`src/rtl/param_ram_pkg.sv`:
```
// Shared defaults and the depth helper for the param_ram register-file RAM.
package param_ram_pkg;

    localparam int DEFAULT_BIT_WIDTH = 4;
    localparam int DEFAULT_SEL_WIDTH = 4;

    // Number of words addressed by a sel_width-bit address.
    function automatic int depth(input int sel_width);
        return 1 << sel_width;
    endfunction

endpackage

```
`src/rtl/param_ram_word.sv`:
```
// One BIT_WIDTH-bit storage word: rising-edge write when load is high, async active-low clear.
module param_ram_word #(
    parameter int BIT_WIDTH = 4
) (
    input  logic [BIT_WIDTH-1:0] data,
    input  logic                 load,
    input  logic                 clock,
    input  logic                 reset,
    output logic [BIT_WIDTH-1:0] q
);

    always_ff @(posedge clock or negedge reset) begin
        if (!reset) begin
            q <= '0;
        end else if (load) begin
            q <= data;
        end
    end

endmodule

```
`src/rtl/param_ram.sv`:
```
// Register-file RAM of 2**SEL_WIDTH words with all words exposed on out[].
// Optional macro PARAM_RAM_RDPORT_EN adds a combinational rd_data = word[address].
module param_ram
    import param_ram_pkg::*;
#(
    parameter int BIT_WIDTH = DEFAULT_BIT_WIDTH,
    parameter int SEL_WIDTH = DEFAULT_SEL_WIDTH
) (
    output logic [BIT_WIDTH-1:0] out [2**SEL_WIDTH-1:0],
    input  logic [BIT_WIDTH-1:0] in,
    input  logic [SEL_WIDTH-1:0] address,
    input  logic                 load,
    input  logic                 clock,
    input  logic                 reset
`ifdef PARAM_RAM_RDPORT_EN
    ,
    output logic [BIT_WIDTH-1:0] rd_data
`endif
);

    localparam int DEPTH = depth(SEL_WIDTH);

    // Each word sees the shared data bus; only the addressed word gets its load.
    for (genvar k = 0; k < DEPTH; k++) begin : g_word
        logic word_load;

        assign word_load = load && (address == SEL_WIDTH'(k));

        param_ram_word #(
            .BIT_WIDTH(BIT_WIDTH)
        ) u_word (
            .data (in),
            .load (word_load),
            .clock(clock),
            .reset(reset),
            .q    (out[k])
        );
    end

`ifdef PARAM_RAM_RDPORT_EN
    assign rd_data = out[address];
`endif

endmodule

```
`config.mk`:
```
export PLATFORM = ihp-sg13g2
export DESIGN_NAME = param_ram
export DESIGN_NICKNAME = d
export VERILOG_FILES = /design/src/rtl/param_ram_pkg.sv /design/src/rtl/param_ram_word.sv /design/src/rtl/param_ram.sv
export SDC_FILE = /design/constraint.sdc
export NUM_CORES = 1
export LEC_CHECK = 0
export BUFFER_PORTS_ARGS = -buffer_cell sg13g2_buf_1
export CAP_MARGIN = 20
export CELL_PAD_IN_SITES_DETAIL_PLACEMENT = 0
export CELL_PAD_IN_SITES_GLOBAL_PLACEMENT = 2
export CORE_MARGIN = 22
export CORE_UTILIZATION = 30
export CTS_BUF_LIST = sg13g2_buf_8 sg13g2_buf_16
export DETAILED_ROUTE_END_ITERATION = 10
export PLACE_DENSITY_LB_ADDON = 0.1
export SLEW_MARGIN = 20
export SYNTH_ARGS = -nofsm -noshare
export SYNTH_HDL_FRONTEND = slang
export SYNTH_HIERARCHICAL = 1
export SYNTH_SLANG_ARGS = --single-unit
```
`constraint.sdc`:
```
create_clock -name clock -period 1.1 [get_ports clock]
set_clock_uncertainty 0.2 [all_clocks]
set_input_delay 0.165 -clock clock [delete_from_list [all_inputs] [get_ports clock]]
set_output_delay 0.165 -clock clock [all_outputs]
set_load 0.02 [all_outputs]
```
==> summary.txt, run 1 <==
Outcome
  • Status: complete, but fails checks
  • Violated checks: fanout limit

Worst setup path
  • WS Path Type: input pin to flip-flop
  • CP Launch Type: input pin
  • CP endpoint kind: flip-flop
  • Worst EP arrival: a little under 1 ns
  • Max Fanout on Critical Path: 7
  • Data required, critical path: 1.07 ns

Cells and area
  • Most flops, register: g_word.u_word/q
  • Area Growth Syn to Fin: 42.0%
  • Antenna cells: 0
  • Non-Filler Instances: 292
  • Area of the multi-input gates: 0.00139 sq mm
  • Max reg flops: 64
  • Share of cells above drive strength 1: 17.5%
  • Regs by FF count: g_word.u_word/q (64)
  • Fill cell count: 830
  • Final Util: 43.2%
  • Register area: 0.00314 sq mm
  • Final #Nets: 305

Floorplanning
  • Starting Density: just over 30%
  • Tapcells: 0
  • # IOs: 75
  • Core Region: approximately 0.015 sq mm
  • Die area: 0.0278 sq mm
  • Row Count: 32
  • Die span in x: 167 um
  • Die H: 167 um

Logic synthesis
  • YS warnings: 19
  • Avg Synthesized Cell Area: 29.9 sq um
  • Yosys top cell by area: dfrbpq_1
  • Simple-Gate Fraction of Synth Area: 4.75%
  • Flops & latches, synth: 64
  • Mapped Cells: 151
  • Mux cell area share after synthesis: 25.7%
  • Netlist cell types: 10
  • Post-synthesis xor/xnor area fraction: 0%
  • Post-synthesis compound-gate area fraction: 0%
  • Fraction of synthesized cell area taken by the top area cell type: 69.5%
  • Post-Syn Nets: approximately 160
  • Area contributors post-synth: dfrbpq_1 (70%), mux2_1 (26%), nor2_1 (1.4%)
  • Synth cell count leaders: dfrbpq_1 (64), mux2_1 (64), nor2_1 (9)
  • Ys flop type: dfrbpq_1
  • Post-Syn Area: 0.00451 sq mm
  • Main combinational cell family by area after synthesis: multiplexers
  • Sequential area share after synthesis: 69.5%

STA
  • RSZ-0062 raised after global routing: false
  • Min Tclk post-route: 1.02 ns
  • FMAX: 981 MHz
  • Max-Slew Margin vs Limit: 90.9%
  • Max-fanout violation count: 1
  • Final Slew Violations: 0
  • Crit share post-route: between 90% and 100%
  • # setup viols final: 0
  • Count of final hold-check violations: 0
  • Slew @ Worst Pin: 0.228 ns

Routing
  • Routed wire length: 9990 um
  • Vias/cell: 5.66
  • Routed length on Metal3: between 4000 and 5000 um
  • DRT Pass-1 Iters: 4
  • Routed WL per cell: between 30 and 40 um
  • Routed Metal2 length: 5700 um
  • ANT nets after route: 0
  • Initial detailed-routing violation count: 55
  • DR WL Metal4: 0 um
  • Total number of vias: about 1700
  • Residual DRC count: 0

CTS
  • Total CTS buffers: 17
  • H-tree level count: 4
  • Post_cts resized: 0
  • TritonCTS clock tree: done
  • Post-CTS setup buffers: 0
  • Post-CTS Hold Buffers: 5
  • Max Root-Sink Buffers: 2
  • Clock sink count: 64
  • Clock-pin slew on the worst setup and hold paths: about 0.030 ns
  • CTS Root Cell: buf_8
  • Clock insertion delay at the later pin of the skew report: slightly below 0.3 ns

Global route
  • First-pass GRT wire length: 15400 um
  • Initial antenna violation count: 0
  • Largest net degree at the start of global routing: 17
  • Vias in the first global route: 1929
  • GRT overflow: 0
  • GR Util All Layers: 5.26%

Placed design
  • I/O Buffers: 74
  • HPWL Detailed: 8130 um
  • Cell count after placement: 270
  • Gpl congestion: 0.530

Worst hold path
  • Min-delay worst type: input pin to flip-flop

Power and ir drop
  • Pwr dens: between 1000 and 1500 mW/mm^2
  • P_leak: 584 nW
  • Maximum VDD drop: 18400 uV

Run
  • Maxcap violations: 0
-- power breakdown --
group          internal, mW  switching [mW]
clock network          2.17           0.779
registers              3.83           0.181
logic                 0.469           0.610
-- cell families (layout without fill, tap and decap cells) --
logic type	count (synthesis)	after routing
multiplexers	64	64
flip-flops	64	64
AND/OR/NAND/NOR	23	23
buffers and inverters	0	141
-- routing by layer --
layer	up-vias	GRT usage, %	part of all wire (%)
Metal1	882	-	-
Metal2	771	13.7	57
Metal5	-	0	0
Metal3	0	8.03	43
Metal4	0	0	0
-- stage by stage --
stage,hold slack [ns],setup TNS [ns],setup WS [ns],area (sq um),power (mW)
floorplan,0.0620,0,0.0120,4520,4.59
global placement,0.107,-3.08,-0.0990,5570,5.12
detailed placement,0.108,-3.00,-0.101,5570,5.15
CTS,0.0924,0,0.0747,6400,8.13
global route,0.107,0,0.0263,6400,8.33
finish,0.101,0,0.0807,6400,8.04
-- path summary, 6_finish.rpt --
check	startpoint	slack, ns	depth (start not counted)	to
min in group asynchronous	reset	0.32	2	g_word[0].u_word/q[2]$_DFFE_PN0P_
max reg2reg	g_word[7].u_word/q[3]$_DFFE_PN0P_	0.47	1	g_word[7].u_word/q[3]$_DFFE_PN0P_
min	address[2]	0.10	4	g_word[1].u_word/q[1]$_DFFE_PN0P_
min reg2reg	g_word[15].u_word/q[3]$_DFFE_PN0P_	0.11	1	g_word[15].u_word/q[3]$_DFFE_PN0P_
max in group asynchronous	reset	0.10	4	g_word[10].u_word/q[0]$_DFFE_PN0P_
max	in[3]	0.08	4	g_word[7].u_word/q[3]$_DFFE_PN0P_
-- critical path, stage by stage --
cell and delay, ns:
dlygate4sd3_1 0.34, buf_1 0.09, buf_1 0.22, mux2_1 0.16
-- final cells by class --
type	instances	area share (%)
Sequential cell	64	49.0
Multi-Input combinational cell	87	21.6
Timing Repair Buffer	124	17.7
Clock buffer	17	11.7
-- cell usage in the layout (no fill, tap or decap), drive strengths merged --
| cell type | synthesis | routed |
|---|---|---|
| buf | 0 | 136 |
| mux2 | 64 | 64 |
| dfrbpq | 64 | 64 |
| nor2 | 9 | 9 |
| nor3 | 6 | 6 |
| dlygate4sd3 | 0 | 5 |
| nand2b | 3 | 3 |
| nand3b | 2 | 2 |
| nor4 | 1 | 1 |
| nand3 | 1 | 1 |
| nand2 | 1 | 1 |
(Power assumes the default switching activity.)
==> inputs of run 2 (changes only) <==
==> constraint.sdc (replaced) <==
create_clock -name clock -period 1.1 [get_ports clock]
set_clock_uncertainty 0.2 [all_clocks]
set_input_delay 0.11 -clock clock [delete_from_list [all_inputs] [get_ports clock]]
set_output_delay 0.11 -clock clock [all_outputs]
set_load 0.02 [all_outputs]
==> summary.txt, run 2 (same netlist as run 1, synthesis figures left out) <==
STA
  • Max-Slew Margin vs Limit: 90.9% (about the same)
  • Max-fanout violation count: 1 (unchanged)
  • Setup WS post-layout: 0.136 ns (+0.0558 ns)
  • Setup TNS: 0 ns (unchanged)
  • FMAX: 1040 MHz (+5.8%)
  • # setup viols final: 0 (unchanged)
  • Min Tclk post-route: 0.964 ns (-0.0558 ns)
  • RSZ-0062 raised after global routing: false
  • Final Slew Violations: 0 (unchanged)
  • Count of final hold-check violations: 0 (unchanged)
  • Slew @ Worst Pin: 0.227 ns (-0.000842 ns)
  • Crit share post-route: 87.6% (-5.1 points)

Floorplanning
  • Starting Density: 30.5% (unchanged)
  • Row Count: 32 (unchanged)
  • Die area: 0.0278 sq mm (unchanged)
  • Die span in x: 167 um (unchanged)
  • Core Region: 0.0148 sq mm (unchanged)
  • Die H: 167 um (unchanged)
  • Tapcells: 0 (unchanged)
  • # IOs: 75 (unchanged)

Global route
  • First-pass GRT wire length: 15100 um (-1.7%)
  • GRT overflow: 0 (unchanged)
  • Initial antenna violation count: 0 (unchanged)
  • GR Util All Layers: 5.13% (-0.13 points)
  • Vias in the first global route: 1917 (-0.62%)
  • Largest net degree at the start of global routing: 17 (unchanged)

Worst setup path
  • CP Cell Sequence: dlygate4sd3_1, buf_1, buf_8, buf_1
  • Capture point of the worst reg-to-reg path: g_word[2].u_word/q[0]$_DFFE_PN0P_
  • Data required, critical path: 1.01 ns (-0.06 ns)
  • Max incr delay on CP: 0.34 ns (about the same)
  • Crit-path slowest cell: dlygate4sd3_1
  • Worst reg-to-reg path cell count: 1 (unchanged)
  • RR Startpoint: g_word[2].u_word/q[0]$_DFFE_PN0P_
  • CP endpoint kind: asynchronous set/reset pin
  • Most used cell, CP: buf_1
  • Slack of the worst reg-to-reg path: 0.47 ns (about the same)
  • WS Path Type: input pin to asynchronous set/reset pin
  • Max Fanout on Critical Path: 8 (+1)
  • Worst EP arrival: 0.88 ns (-0.11 ns)
  • CP Launch Type: input pin

Routing
  • DRT Pass-1 Iters: 4 (unchanged)
  • Routed WL per cell: 33.9 um (-0.82%)
  • Routed wire length: 9880 um (-1.2%)
  • Vias/cell: 5.54 (-2.1%)
  • ANT nets after route: 0 (unchanged)
  • Total number of vias: 1612 (-2.5%)
  • Residual DRC count: 0 (unchanged)
  • Initial detailed-routing violation count: 30 (-45%)

CTS
  • H-tree level count: 4 (unchanged)
  • Clock-pin slew on the worst setup and hold paths: 0.03 ns (about the same)
  • Total CTS buffers: 17 (unchanged)
  • Max Root-Sink Buffers: 2 (unchanged)
  • Clock sink count: 64 (unchanged)
  • Post_cts resized: 0 (unchanged)
  • Clock insertion delay at the later pin of the skew report: 0.29 ns (about the same)
  • TritonCTS clock tree: done
  • CTS Root Cell: buf_8

Cells and area
  • Final #Nets: 304 (-0.33%)
  • Max reg flops: 64 (unchanged)
  • Commonest non-fill, non-tap cells in the layout: buf_1 (97), mux2_1 (64), dfrbpq_1 (64)
  • Fill cell count: 876 (+5.5%)
  • Commonest non-fill, non-tap cell in the layout: buf_1
  • Regs by FF count: g_word.u_word/q (64)
  • Area Growth Syn to Fin: 39.0%
  • Most flops, register: g_word.u_word/q
  • Register area: 0.00314 sq mm (unchanged)
  • Share of cells above drive strength 1: 14.1% (-3.4 points)
  • Antenna cells: 0 (unchanged)
  • Area of the multi-input gates: 0.00138 sq mm (-0.78%)

Placed design
  • HPWL Detailed: 8250 um (+1.5%)
  • I/O Buffers: 74 (unchanged)
  • Post-Place Setup Slack: -0.0813 ns (+0.0192 ns)
  • Gpl congestion: 0.541 (+2.1%)

Outcome
  • Status: complete, but fails checks
  • Violated checks: fanout limit

Run
  • Maxcap violations: 0 (unchanged)

Power and ir drop
  • Pwr dens: 1280 mW/mm^2 (+1.7%)
  • Maximum VDD drop: 44500 uV (+140%)
  • P_leak: 582 nW (-0.37%)

Worst hold path
  • Worst hold start: in[1]
  • Hold depth: 3 (-1)
  • Min-delay worst type: input pin to flip-flop
  • Hold Path Sink: g_word[6].u_word/q[1]$_DFFE_PN0P_
[run 2: what timing repair did]
action,4_1_cts,5_1_grt
hold buffers,4,0
setup buffers,0,0
endpoints found under the hold margin,19,0
[run 2: critical path: cells and delay by family]
family / cells / cell delay (ns)
buffers and inverters: 4 / 0.76
[run 2: where the power goes]
group          total [mW]  switching (mW)  internal (mW)
clock                2.94           0.770           2.17
combinational        1.06           0.606          0.451
sequential           4.01           0.180           3.83
[run 2: how the worst max path moves through the flow]
| stage | depth (start not counted) | start | endpoint |
|---|---|---|---|
| after floorplan | 3 | address[1] | g_word[0].u_word/q[0]$_DFFE_PN0P_ |
| after global placement | 6 | load | g_word[7].u_word/q[2]$_DFFE_PN0P_ |
| after detailed placement | 6 | load | g_word[15].u_word/q[3]$_DFFE_PN0P_ |
| after CTS | 4 | in[2] | g_word[7].u_word/q[2]$_DFFE_PN0P_ |
| after global routing | 4 | in[2] | g_word[7].u_word/q[2]$_DFFE_PN0P_ |
| final | 4 | reset | g_word[13].u_word/q[1]$_DFFE_PN0P_ |
[run 2: final cells by class]
cell class	count	share of cell area (%)
sequential	64	50.0
multi-input combinational	87	21.9
timing repair buffer	123	16.1
clock buffer	17	12.0
[run 2: layer usage]
metal	wire length, um	global-route usage, %
Metal3	4720	8.70
Metal2	5110	12.2
Metal5	0	0
Metal4	47	0
[run 2: metrics by stage]
step	util, %	total power, mW	area, sq um	std cells	hold slack (ns)
3_5_place_dp	36.8	5.13	5450	270	0.109
5_1_grt	42.3	8.29	6270	291	0.00464
6_report	42.3	8.01	6270	291	0.0178
3_3_place_gp	36.8	5.09	5450	270	0.106
4_1_cts	42.3	8.10	6270	291	0.0233
2_1_floorplan	-	4.59	4510	151	0.00701
==> inputs of run 3 (changes only) <==
- CAP_MARGIN: 20 -> 30
- clock period: 1.1 -> 1.15 ns (I/O delays scaled with it)
==> summary.txt, run 3 (same netlist as run 1, synthesis figures left out) <==
Outcome
  • Status: complete, but fails checks
  • Violated checks: fanout limit

STA
  • Max-Slew Margin vs Limit: 89.6% (-1.3 points)
  • Slew @ Worst Pin: 0.260 ns (+0.0321 ns)
  • RSZ-0062 raised after global routing: false
  • Count of final hold-check violations: 0 (unchanged)
  • Final Slew Violations: 0 (unchanged)
  • Setup TNS: 0 ns (unchanged)
  • # setup viols final: 0 (unchanged)
  • Max-fanout violation count: 1 (unchanged)
  • FMAX: 952 MHz
  • Min Tclk post-route: 1.05 ns
  • Crit share post-route: between 90% and 100%

Routing
  • Initial detailed-routing violation count: 45 (+50%)
  • Routed WL per cell: 35.0 um (+3.1%)
  • DRT Pass-1 Iters: 4 (unchanged)
  • ANT nets after route: 0 (unchanged)
  • DR WL Metal4: 43 um (-8.5%)
  • Residual DRC count: 0 (unchanged)
  • Routed length on Metal3: 4730 um (about the same)
  • Routed wire length: 9940 um (+0.61%)
  • Routed Metal2 length: 5160 um (+1.2%)
  • Vias/cell: 5.71 (+3.2%)
  • Total number of vias: 1623 (+0.68%)

Cells and area
  • Commonest non-fill, non-tap cells in the layout: buf_1 (92), mux2_1 (64), dfrbpq_1 (64)
  • Finished Cell Area: 0.00620 sq mm (-1.0%)
  • Final #Nets: 297 (-2.3%)
  • Regs by FF count: g_word.u_word/q (64)
  • Most flops, register: g_word.u_word/q
  • Max reg flops: 64 (unchanged)
  • Area Growth Syn to Fin: 37.5%
  • Share of cells above drive strength 1: 13.7% (-0.36 points)
  • Antenna cells: 0 (unchanged)
  • Commonest non-fill, non-tap cell in the layout: buf_1

Run
  • Maxcap violations: 0 (unchanged)

CTS
  • H-tree level count: 4 (unchanged)
  • Clock-pin slew on the worst setup and hold paths: 0.03 ns (about the same)
  • Clock insertion delay at the later pin of the skew report: 0.30 ns (about the same)
  • CTS Root Cell: buf_8
  • Clock sink count: 64 (unchanged)
  • Max Root-Sink Buffers: 2 (unchanged)
  • TritonCTS clock tree: done
  • Total CTS buffers: 17 (unchanged)
  • Post-CTS setup buffers: 0 (unchanged)
  • Post_cts resized: 0 (unchanged)
  • Post-CTS Hold Buffers: 4 (unchanged)

Worst setup path
  • WS Path Type: input pin to asynchronous set/reset pin
  • CP Launch Type: input pin
  • Data required, critical path: 1.08 ns (+0.07 ns)
  • Worst EP arrival: 0.98 ns (+0.10 ns)
  • Max Fanout on Critical Path: 8 (unchanged)
  • CP endpoint kind: asynchronous set/reset pin

Floorplanning
  • Row Count: 32 (unchanged)
  • Tapcells: 0 (unchanged)
  • # IOs: 75 (unchanged)
  • Die area: 0.0278 sq mm (unchanged)
  • Die H: 167 um (unchanged)
  • Core Region: 0.0148 sq mm (unchanged)
  • Starting Density: 30.5% (unchanged)
  • Die span in x: 167 um (unchanged)

Global route
  • Largest net degree at the start of global routing: 17 (unchanged)
  • First-pass GRT wire length: 14900 um (-1.6%)
  • GR Util All Layers: 5.12% (-0.011 points)
  • GRT overflow: 0 (unchanged)
  • Vias in the first global route: 1871 (-2.4%)
  • Initial antenna violation count: 0 (unchanged)

Power and ir drop
  • Pwr dens: 1240 mW/mm^2 (-3.1%)
  • P_leak: 585 nW (+0.67%)
  • Maximum VDD drop: 9440 uV (-79%)

Worst hold path
  • Min-delay worst type: input pin to flip-flop

Placed design
  • HPWL Detailed: 8020 um (-2.9%)
  • Dpl cell area: 0.00539 sq mm (-1.2%)
  • Gpl congestion: 0.542 (+0.31%)
  • I/O Buffers: 74 (unchanged)
-- run 3: cell count changes in the layout (fill, tap and decap cells not counted) --
cell,before,now
buf_1,97,92
buf_4,2,0
-- run 3: worst max-delay path, cell delays in order --
cell and delay, ns:
dlygate4sd3_1 0.34, buf_1 0.19, buf_8 0.14, buf_1 0.19
-- run 3: power by group --
part           total, mW  internal (mW)  switching [mW]
Combinational       1.01          0.428           0.581
Sequential          3.84           3.67           0.171
Clock               2.83           2.08           0.757
-- run 3: layout make-up --
cell class / count / area (sq um)
fill: 878 / 8600
timing repair buffer: 116 / 943
clock buffer: 17 / 749
multi-input combinational: 87 / 1380
sequential: 64 / 3140
-- run 3: final timing paths --
kind                                                    startpoint                                 end  slack [ns]  cells after the start
worst max-delay path                                         reset   g_word[7].u_word/q[2]$_DFFE_PN0P_         0.1                      4
worst min-delay path                                         in[1]   g_word[4].u_word/q[1]$_DFFE_PN0P_        0.01                      3
worst max register to register   g_word[0].u_word/q[1]$_DFFE_PN0P_   g_word[0].u_word/q[1]$_DFFE_PN0P_        0.52                      1
worst min register to register  g_word[15].u_word/q[1]$_DFFE_PN0P_  g_word[15].u_word/q[1]$_DFFE_PN0P_        0.11                      1
max in group clock                                           in[2]  g_word[13].u_word/q[2]$_DFFE_PN0P_        0.16                      4
min in group asynchronous                                    reset   g_word[3].u_word/q[0]$_DFFE_PN0P_        0.31                      2
-- run 3: through the flow --
step / power (mW) / worst slack, ns / instances / hold WS (ns) / utilization [%]
final: 7.68 / 0.0993 / 284 / 0.0128 / 41.9
after global routing: 7.96 / 0.0740 / 284 / 0.0181 / 41.9
after CTS: 7.76 / 0.0884 / 284 / 0.0296 / 41.9
after detailed placement: 4.90 / -0.0263 / 263 / 0.109 / 36.4
after global placement: 4.87 / -0.0124 / 263 / 0.107 / 36.4
after floorplan: 4.39 / 0.0525 / 151 / 0.0120 / -
-- run 3: per-layer routing --
metal	GRT usage, %	vias to the layer above	share of wire (%)
Metal3	8.57	10	48
Metal1	-	861	-
Metal5	0	-	0
Metal4	0	0	0.43
Metal2	12.3	752	52
